### config.mk
export PLATFORM = asap7
export DESIGN_NAME = vector_floating_point_add_sequencer
export DESIGN_NICKNAME = d
export VERILOG_FILES = /design/src/rtl/vector_floating_point_add_sequencer.sv
export SDC_FILE = /design/constraint.sdc
export NUM_CORES = 1
export LEC_CHECK = 0
export ABC_AREA = 0
export BUFFER_PORTS_ARGS = -buffer_cell BUFx2_ASAP7_75t_R
export CAP_MARGIN = 5
export CORE_MARGIN = 2.5
export CORE_UTILIZATION = 33
export CORNER = TC
export CTS_BUF_LIST = BUFx4_ASAP7_75t_R
export DETAILED_ROUTE_END_ITERATION = 6
export PLACE_DENSITY_LB_ADDON = 0.08
export SYNTH_ARGS = -nofsm -noshare
export SYNTH_HDL_FRONTEND = slang
export SYNTH_SLANG_ARGS = --single-unit
### constraint.sdc
# times in ps, capacitances in fF
create_clock -name clock -period 390 [get_ports clock]
set_clock_uncertainty 20 [all_clocks]
set_input_delay 97.5 -clock clock [delete_from_list [all_inputs] [get_ports clock]]
set_output_delay 97.5 -clock clock [all_outputs]
set_load 0.5 [all_outputs]
### src/rtl/vector_floating_point_add_sequencer.sv
// rtl/vector_floating_point_add_sequencer.sv - walks one vfadd/vfsub/vfrsub across an LMUL register group
// Optional feature macro: VFADD_SEQUENCER_BUSY_COUNTER_EN (adds busy_cycles output).
package vector_floating_point_add_pkg;
  typedef struct packed {
    logic vfadd_64;
    logic vfsub_64;
    logic vfrsub_64;
    logic vfadd_32;
    logic vfsub_32;
    logic vfrsub_32;
  } execution_vector_t;
endpackage

module vector_floating_point_add_sequencer
  import vector_floating_point_add_pkg::*;
#(
  parameter int VLEN     = 64,
  parameter int VL_WIDTH = 8
) (
  input  logic                  clock,
  input  logic                  reset_n,
  input  logic                  req_valid,
  output logic                  req_ready,
  input  execution_vector_t     req_execution_vector,
  input  logic                  req_sew_64,
  input  logic [1:0]            req_lmul_log2,
  input  logic [VL_WIDTH-1:0]   req_vl,
  input  logic [4:0]            req_vs1_index,
  input  logic [4:0]            req_vs2_index,
  input  logic [4:0]            req_vd_index,
  output logic [4:0]            vrf_read_index_a,
  output logic [4:0]            vrf_read_index_b,
  input  logic [VLEN-1:0]       vrf_read_data_a,
  input  logic [VLEN-1:0]       vrf_read_data_b,
  output execution_vector_t     fpau_execution_vector,
  output logic [VLEN-1:0]       fpau_vs2,
  output logic [VLEN-1:0]       fpau_vs1,
  input  logic [VLEN-1:0]       fpau_vd,
  output logic                  vrf_write_enable,
  output logic [4:0]            vrf_write_index,
  output logic [VLEN-1:0]       vrf_write_data,
  output logic [VLEN/8-1:0]     vrf_write_mask,
  output logic                  done
`ifdef VFADD_SEQUENCER_BUSY_COUNTER_EN
  , output logic [31:0]         busy_cycles
`endif
);
  localparam int BYTES     = VLEN / 8;
  localparam int BYTE_LOG2 = $clog2(BYTES);

  typedef enum logic [1:0] {IDLE, EXECUTE, DRAIN} state_t;

  state_t             state;
  execution_vector_t  ev_q;
  logic [4:0]         vs1_q, vs2_q, vd_q;
  logic [3:0]         beats_q, beat;
  logic [BYTES-1:0]   last_mask_q;

  logic [31:0]        vlmax, eff_vl, total_bytes, beats_calc, tail;
  logic [BYTES-1:0]   last_mask_calc;
  logic               accept, last_beat, executing;

  // Clamp vl to VLMAX and derive beat count and last-beat byte mask at accept time.
  always_comb begin
    vlmax          = (req_sew_64 ? 32'(VLEN / 64) : 32'(VLEN / 32)) << req_lmul_log2;
    eff_vl         = (32'(req_vl) < vlmax) ? 32'(req_vl) : vlmax;
    total_bytes    = req_sew_64 ? (eff_vl << 3) : (eff_vl << 2);
    beats_calc     = (total_bytes + 32'(BYTES - 1)) >> BYTE_LOG2;
    tail           = total_bytes & 32'(BYTES - 1);
    last_mask_calc = '0;
    for (int i = 0; i < BYTES; i++) begin
      last_mask_calc[i] = (tail == 32'd0) || (32'(i) < tail);
    end
  end

  assign req_ready             = (state == IDLE);
  assign accept                = req_valid && req_ready;
  assign executing             = (state == EXECUTE);
  assign last_beat             = (beat == beats_q - 4'd1);
  assign vrf_read_index_a      = vs2_q + 5'(beat);
  assign vrf_read_index_b      = vs1_q + 5'(beat);
  assign fpau_execution_vector = executing ? ev_q : '0;
  assign fpau_vs2              = executing ? vrf_read_data_a : '0;
  assign fpau_vs1              = executing ? vrf_read_data_b : '0;

  always_ff @(posedge clock) begin
    if (!reset_n) begin
      state            <= IDLE;
      ev_q             <= '0;
      vs1_q            <= '0;
      vs2_q            <= '0;
      vd_q             <= '0;
      beats_q          <= '0;
      beat             <= '0;
      last_mask_q      <= '0;
      vrf_write_enable <= 1'b0;
      vrf_write_index  <= '0;
      vrf_write_data   <= '0;
      vrf_write_mask   <= '0;
      done             <= 1'b0;
    end else begin
      vrf_write_enable <= 1'b0;
      done             <= 1'b0;
      case (state)
        IDLE: begin
          if (accept) begin
            ev_q        <= req_execution_vector;
            vs1_q       <= req_vs1_index;
            vs2_q       <= req_vs2_index;
            vd_q        <= req_vd_index;
            beats_q     <= beats_calc[3:0];
            last_mask_q <= last_mask_calc;
            beat        <= '0;
            if (eff_vl == 32'd0) begin
              state <= DRAIN;
              done  <= 1'b1;
            end else begin
              state <= EXECUTE;
            end
          end
        end
        EXECUTE: begin
          // The result registered here is written next cycle, overlapping the next compute.
          vrf_write_enable <= 1'b1;
          vrf_write_data   <= fpau_vd;
          vrf_write_index  <= vd_q + 5'(beat);
          vrf_write_mask   <= last_beat ? last_mask_q : '1;
          beat             <= beat + 4'd1;
          if (last_beat) begin
            state <= DRAIN;
            done  <= 1'b1;
          end
        end
        DRAIN:   state <= IDLE;
        default: state <= IDLE;
      endcase
    end
  end

`ifdef VFADD_SEQUENCER_BUSY_COUNTER_EN
  always_ff @(posedge clock) begin
    if (!reset_n) begin
      busy_cycles <= '0;
    end else if (state != IDLE) begin
      busy_cycles <= busy_cycles + 32'd1;
    end
  end
`endif

endmodule

Yosys cells after proc, flatten, opt, wreduce, memory -nomap -nowiden
Index checks and enable logic that the tools add are counted.
{"block": "word_totals", "latch_bits": 0, "romBits": 0, "register_bits": 118, "mem_bits_rw": 0, "memories": 0, "elab_cells": 72, "inputBits": 227}
{"block": "classes", "n_shift": 1, "n_mul": 0, "n_lt_le_gt_ge": 9, "bitwise": 0, "add_sub_neg": 6, "n_eq_ne": 4, "div_mod_pow": 0, "muxes": 18, "reduce_logical": 16}
{"op": "64-bit 2-to-1 mux", "count": 2}
{"op": "32-bit zero test", "count": 2}
{"op": "8-bit by 32-bit < comparator with 1-bit output", "count": 1}
{"op": "32-bit 2-to-1 mux", "count": 1}
{"op": "2-bit by 2-bit << shifter with 32-bit output", "count": 1}
{"op": "5-bit by 4-bit adder with 5-bit output", "count": 3}
{"op": "3-bit < comparator, first input constant", "count": 4}
{"op": "1-bit logical OR", "count": 8}
{"op": "2-bit 2-to-1 mux", "count": 4}
{"op": "8-bit 2-to-1 mux", "count": 1}
{"op": "4-bit one-hot mux with 2 select lines", "count": 1}
{"op": "7-bit by 3-bit adder with 7-bit output, second input constant", "count": 1}
{"op": "7-bit 2-to-1 mux", "count": 1}
{"op": "1-bit by 3-bit < comparator with 1-bit output, first input constant", "count": 2}
{"op": "2-bit by 3-bit < comparator with 1-bit output, first input constant", "count": 2}
{"op": "6-bit 2-to-1 mux", "count": 1}
{"op": "2-bit AND reduction", "count": 3}
{"op": "4-bit by 1-bit adder with 4-bit output, second input constant", "count": 1}
{"op": "4-bit equality test", "count": 1}
{"op": "1-bit 2-to-1 mux", "count": 4}
{"op": "4-bit 2-to-1 mux", "count": 1}
{"op": "2-bit one-hot mux with 2 select lines", "count": 1}
{"op": "4-bit by 1-bit subtractor with 4-bit output, second input constant", "count": 1}
{"op": "2-bit by 1-bit equality test with 1-bit output, second input constant", "count": 1}
{"op": "6 further kinds", "count": 6}

Longest topological paths before layout
Gate-level depths: netlist (run 1).
{"block": "depth", "depth_word": 8, "ltp_mapped": 8, "depth_no_buf": 7}

Worst setup path after synthesis (run 1)
Ideal clock, no wire load.
{"block": "synth_path", "kind": "register to output", "from": "register beat[0]", "to": "output port vrf_read_index_a[4]", "stages_incl_launch_ff": 9, "arrival_time_ps": 265.8, "slack_ps": 6.7, "required_time_ps": 272.5, "path_cell_list": "DFFHQNx1 -> BUFx2 -> OR2x2 -> FAx1 -> INVx1 -> FAx1 -> INVx1 -> FAx1 -> XNOR2x2"}
{"block": "synth_via", "elab_chain_len": 1}
{"item": "from (decl)", "line": "56", "source": "logic [3:0] beats_q, beat;"}
{"item": "from (signal assigned)", "line": "128", "source": "beat <= beat + 4'd1;"}
{"item": "5-bit by 4-bit adder with 5-bit output", "line": "80", "source": "assign vrf_read_index_a = vs2_q + 5'(beat);"}
{"item": "to (decl)", "line": "31", "source": "output logic [4:0] vrf_read_index_a,"}
Every way passes these cells.

Worst setup path after layout (run 1)
Ends and elaborated chain as after synthesis.

==> metrics.md, run 1 <==
| Metric | Value |
|---|---|
| FFs w/ async S/R, synth | 0 |
| Sequential cell area | 30.9 sq um |
| RSZ-0062 raised after global routing | yes |
| PortBufs | 450 |
| First-pass GRT wire length | 5.00 mm |
| Multi-input gate area | 42.9 sq um |
| Clock root buffer | BUFx4 |
| Synthesized flop and latch total | 106 |
| Clock latency at the later pin of the worst-skew pair | 69 ps |
| Slew @ Worst Pin | 100 ps |
| DIE HEIGHT | 20.9 um |
| Htree depth | 3 |
| Clock Path Buffers | 2 |
| Adder-cell share of the synthesized area | 0.0220 |
| Crit start category | flop |
| IO Pins | 451 |
| Commonest non-fill, non-tap cell in the layout | BUFx2 |
| Largest net degree at the start of global routing | 136 |
| Synth cell types | 30 |
| Worst Path Required | 273 ps |
| Util after Layout | 0.499 |
| Placer Congestion | 0.577 |
| Starting DRT DRC Count | 171 |
| Cell count after synthesis | 703 |
| Synth top area share | 0.370 |
| Post-synthesis xor/xnor area fraction | 0.0173 |
| Syn Std Cell Area | 83.5 sq um |
| Leakage | 124 nW |
| DRT Wirelength | 3.82 mm |
| DR vias/cell | 6.86 |
| Placeable Area | 248 sq um |
| ANT nets after route | 0 |
| Fin nets | 1,369 |
| CTS clk-pin slew, worst paths | 32 ps |
| Slew headroom | 0.687 |
| Layout area overhead | 48.0% |
| Most frequent cells in the layout | BUFx2 (445), AND3x1 (142), DFFHQNx1 (105) |
| Vias in the first global route | 7,289 |
| Total design power | 1.03 mW |
| Status | complete, but fails checks |
| DR vias | 8,608 |
| Worst setup EP type | primary output |
| DRC | 0 |
| Cell taking the most area after synthesis | DFFHQNx1 |
| Peak fanout along the critical path | 3 |
| Simple-gate share of the synthesized area | 0.221 |
| Share of layout cells above drive strength 1 | 0.556 |
| Main combinational cell family by area after synthesis | compound AO/OA/AOI/OAI gates |
| Syn Area/Cell | 0.119 sq um |
| Global Route Usage Sum | 0.0939 |
| Final WS setup | -52.2 ps |
| Fillers | 1,355 |
| Worst EP arrival | 325 ps |
| Num rows | 58 |
| Fin. Hold Viols | 0 |
| Slew Limit Fails | 0 |
| DRT Pass-1 Iters | 4 |
| Ys Warns | 1 |
| Post-synth net total | 939 |
| Total grt overflow | 0 |
| Inserted Clock Buffers | 9 |
| Pwr/cell area | 8370 nW/um^2 |
| Number of diodes | 0 |
| TritonCTS clock tree | done |
| Worst hold slack | 33.2 ps |
| Chip Width | 20.9 um |
| Synth area leaders | DFFHQNx1 (37%), AND3x1 (15%), OA211x2 (13%), AO21x1 (8.7%), BUFx2 (6.6%) |
| Min-delay worst type | flop to flop |
| Max rail drop VDD | 0.00285 V |
| Compound-Gate Fraction of Synth Area | 0.251 |
| Critical path type | flop to primary output |
| Clock sink count | 106 |
| Average wire per standard cell | 3.04 um |
| F_max | 2260 MHz |
| Failing checks | setup timing |
| Clock period minus worst slack | 442 ps |
| Initial Util | 0.337 |
| Die Area | 437 sq um |
| Final setup vio count | 5 |
| Max_cap viols | 0 |
| Crit share post-route | 1.13 |
| Synth Flop Type | DFFHQNx1 |
| Post-synthesis sequential area ratio | 0.370 |
| DP HPWL | 2.97 mm |
sequential cells by signal (all words and copies together) (netlist names), 4 cells and up:
name / count
beats_q: 4
vd_q: 5
vs2_q: 5
ev_q: 6
vrf_write_index: 5
beat: 4
vs1_q: 5
vrf_write_data: 64
cell usage after synthesis (5+ instances only):
cell,n
NOR2x1,14
OA211x2,91
AND2x2,7
NAND2x1,24
INVx1,97
BUFx2,76
OR4x1,6
OA21x2,5
OR3x1,5
XNOR2x2,5
DFFHQNx1,106
FAx1,9
AND3x1,143
AO21x1,83
kinds of logic (layout without fill, tap and decap cells):
kind of cell | after synthesis | after routing
adder cells (fa/ha/maj) | 9 | 9
flip-flops | 106 | 106
XOR/XNOR | 9 | 9
AO/OA/AOI/OAI | 197 | 197
buffers and inverters | 174 | 609
AND/OR/NAND/NOR | 208 | 208
power breakdown:
group	leakage, nW	internal, mW	switching [mW]
Sequential	23.9	0.393	0.0194
Clock	1.78	0.0541	0.115
Combinational	97.9	0.259	0.194
Total	124	0.706	0.328
repair_timing:
action | in CTS | in global routing
setup buffers | 3 | 8
hold buffers | 0 | 0
gates cloned | 0 | 12
hold endpoints to repair | 0 | 0
endpoints found under the setup margin | 108 | 140
pin swaps | 0 | 6
gates resized for setup | 11 | 28
routing by layer:
metal	track usage	wire length [um]	vias to the layer above
M1	-	-	3265
M2	0.174	1200	4354
M3	0.159	1520	699
M4	0.0789	693	278
M5	0.0574	399	6
M6	0	0	6
M7	0	0	-
area by class of cell:
cell class,instances,share of cell area
Multi-Input combinational cell,423,0.348
Inverter,98,0.0354
Clock inverter,6,0.00413
Tap cell,116,0.0274
Timing Repair Buffer,495,0.327
Clock buffer,10,0.00826
Sequential cell,106,0.250
final timing paths:
| path | cells after the start | start | end | slack, ps |
|---|---|---|---|---|
| min reg2reg | 1 | last_mask_q[3] | last_mask_q[3] | 33 |
| max | 8 | beat[0] | vrf_read_index_a[4] | -52 |
| max reg2reg | 7 | state[1] | vd_q[0] | 63 |
| min | 1 | last_mask_q[3] | last_mask_q[3] | 33 |
per-stage QoR:
stage | std cells | TNS (ps) | cell area [sq um] | setup WS (ps)
2_1_floorplan | 703 | 0 | 83.5 | 6.70
3_3_place_gp | 1215 | 0 | 117 | 11.0
3_5_place_dp | 1215 | 0 | 117 | 9.14
4_1_cts | 1234 | -229 | 119 | -57.1
5_1_grt | 1254 | -346 | 124 | -72.3
6_report | 1254 | -200 | 124 | -52.2
worst max-delay path, stage by stage (launching register included):
cell and delay, ps:
DFFHQNx1 62, OR2x2 30, FAx1 21, INVx1 18
FAx1 23, INVx1 18, FAx1 25, XNOR2x2 43
BUFx3 18
Note: power is estimated with default switching activity, not from simulation.
==> inputs of run 2 (changes only) <==
SKIP_CTS_REPAIR_TIMING = 1   (was not set)
==> metrics.md, run 2 (synthesis gave the netlist of run 1 again) <==
| Metric | Value |
|---|---|
| Placeable Area | 248 sq um |
| Critical path's largest stage delay | 62 ps |
| DP HPWL | 2.97 mm |
| Setup WS pre-CTS | 9.14 ps |
| Clock Path Buffers | 2 |
| Fin nets | 1,367 |
| Reg with most FFs | vrf_write_data |
| Global Route Usage Sum | 0.0937 |
| Biggest regs | vrf_write_data (64), ev_q (6) |
| Clock sink count | 106 |
| Inserted Clock Buffers | 9 |
| Starting DRT DRC Count | 201 |
| Total grt overflow | 0 |
| Vias in the first global route | 7,272 |
| Crit share post-route | 1.14 |
| WP buf/inv | 3 |
| Htree depth | 3 |
| Wire length on M3 | 1.49 mm |
| Share of layout cells above drive strength 1 | 0.557 |
| Wl on M2 | 1.19 mm |
| Worst Path Required | 273 ps |
| Placer Congestion | 0.577 |
| Worst setup EP type | primary output |
| Crit-path slowest cell | DFFHQNx1 |
| Most frequent cells in the layout | BUFx2 (432), AND3x1 (141), DFFHQNx1 (105) |
| Pwr/cell area | 8360 nW/um^2 |
| Max FFs per register | 64 |
| DR WL M4 | 689 um |
| Chip Width | 20.9 um |
| Util after Layout | 0.499 |
| Slew @ Worst Pin | 101 ps |
| IO Pins | 451 |
| F_max | 2260 MHz |
| ANT nets after route | 0 |
| Clock latency at the later pin of the worst-skew pair | 68 ps |
| Average wire per standard cell | 3.02 um |
| Commonest non-fill, non-tap cell in the layout | BUFx2 |
| DRT Pass-1 Iters | 4 |
| CP top delay family | adder cells |
| Fillers | 1,349 |
| Crit path top cell by count | FAx1 |
| TritonCTS clock tree | done |
| Layout area overhead | 48.1% |
| Slew Limit Fails | 0 |
| Worst EP arrival | 326 ps |
| Clock root buffer | BUFx4 |
| DR vias | 8,555 |
| Die Area | 437 sq um |
| Status | complete, but fails checks |
| Failing checks | setup timing |
| Clock period minus worst slack | 443 ps |
| DRT Wirelength | 3.78 mm |
| Fin. Hold Viols | 0 |
| Critical path type | flop to primary output |
| Largest net degree at the start of global routing | 136 |
| Initial Util | 0.337 |
| Leakage | 124 nW |
| Max rail drop VDD | 0.00283 V |
| Crit start category | flop |
| Worst path cell trace | OR2x2 -> FAx1 -> INVx1 -> FAx1 -> INVx1 -> FAx1 -> XNOR2x2 -> BUFx3 |
| Number of diodes | 0 |
| CTS clk-pin slew, worst paths | 32 ps |
| Peak fanout along the critical path | 3 |
| First-pass GRT wire length | 4.99 mm |
| DR vias/cell | 6.83 |
| Final WS setup | -53.2 ps |
| Worst hold slack | 32.8 ps |
| DRC | 0 |
| Final setup vio count | 13 |
| Max_cap viols | 0 |
| RSZ-0062 raised after global routing | yes |
| DIE HEIGHT | 20.9 um |
| Min-delay worst type | flop to flop |
| Slew headroom | 0.686 |
| Num rows | 58 |
| PortBufs | 450 |
[run 2: changes by cell type in the layout (fill, tap and decap cells not counted), sizes merged]
cell / previous run / this run
BUF: 505 / 503
[run 2: layout make-up]
cell class,count,area [sq um],area share
clock buffer,10,1.02,0.00826
clock inverter,6,0.510,0.00413
inverter,98,4.39,0.0355
multi-input combinational,423,43.1,0.348
sequential,106,30.9,0.250
tap,116,3.38,0.0274
timing repair buffer,493,40.3,0.326
[run 2: per-layer routing]
metal  GRT usage  share of wire
M7             0              0
M6             0              0
M5        0.0574           0.11
M4        0.0789           0.18
M3         0.159           0.39
M2         0.174           0.32
[run 2: metrics by stage]
step	area (sq um)	setup TNS [ps]	total power, mW	cells
after floorplan	83.5	0	0.686	703
final	124	-264	1.03	1252
after global routing	124	-807	1.07	1252
after CTS	118	-1500	1.01	1231
after detailed placement	117	0	0.847	1215
after global placement	117	0	0.849	1215
[run 2: where the power goes]
group	switching [mW]	internal, mW	leakage, nW
clock	0.115	0.0541	1.78
sequential	0.0197	0.393	23.9
combinational	0.193	0.259	98.3
[run 2: worst reg2reg max path, delay by kind of cell, from the launching register on]
kind | cells | stage delay (ps)
buffers and inverters | 3 | 63
DFF | 1 | 77
adders and majority gates | 3 | 83
xor gates and xnor gates | 1 | 36
AOI/OAI and AO/OA | 1 | 25
[run 2: worst paths after layout]
| check | start | to | slack, ps | cells after the start |
|---|---|---|---|---|
| max | beat[0] | vrf_read_index_a[4] | -53 | 8 |
| max reg2reg | beat[1] | vrf_write_index[4] | 74 | 8 |
| min | last_mask_q[3] | last_mask_q[3] | 33 | 1 |
| min reg2reg | last_mask_q[3] | last_mask_q[3] | 33 | 1 |
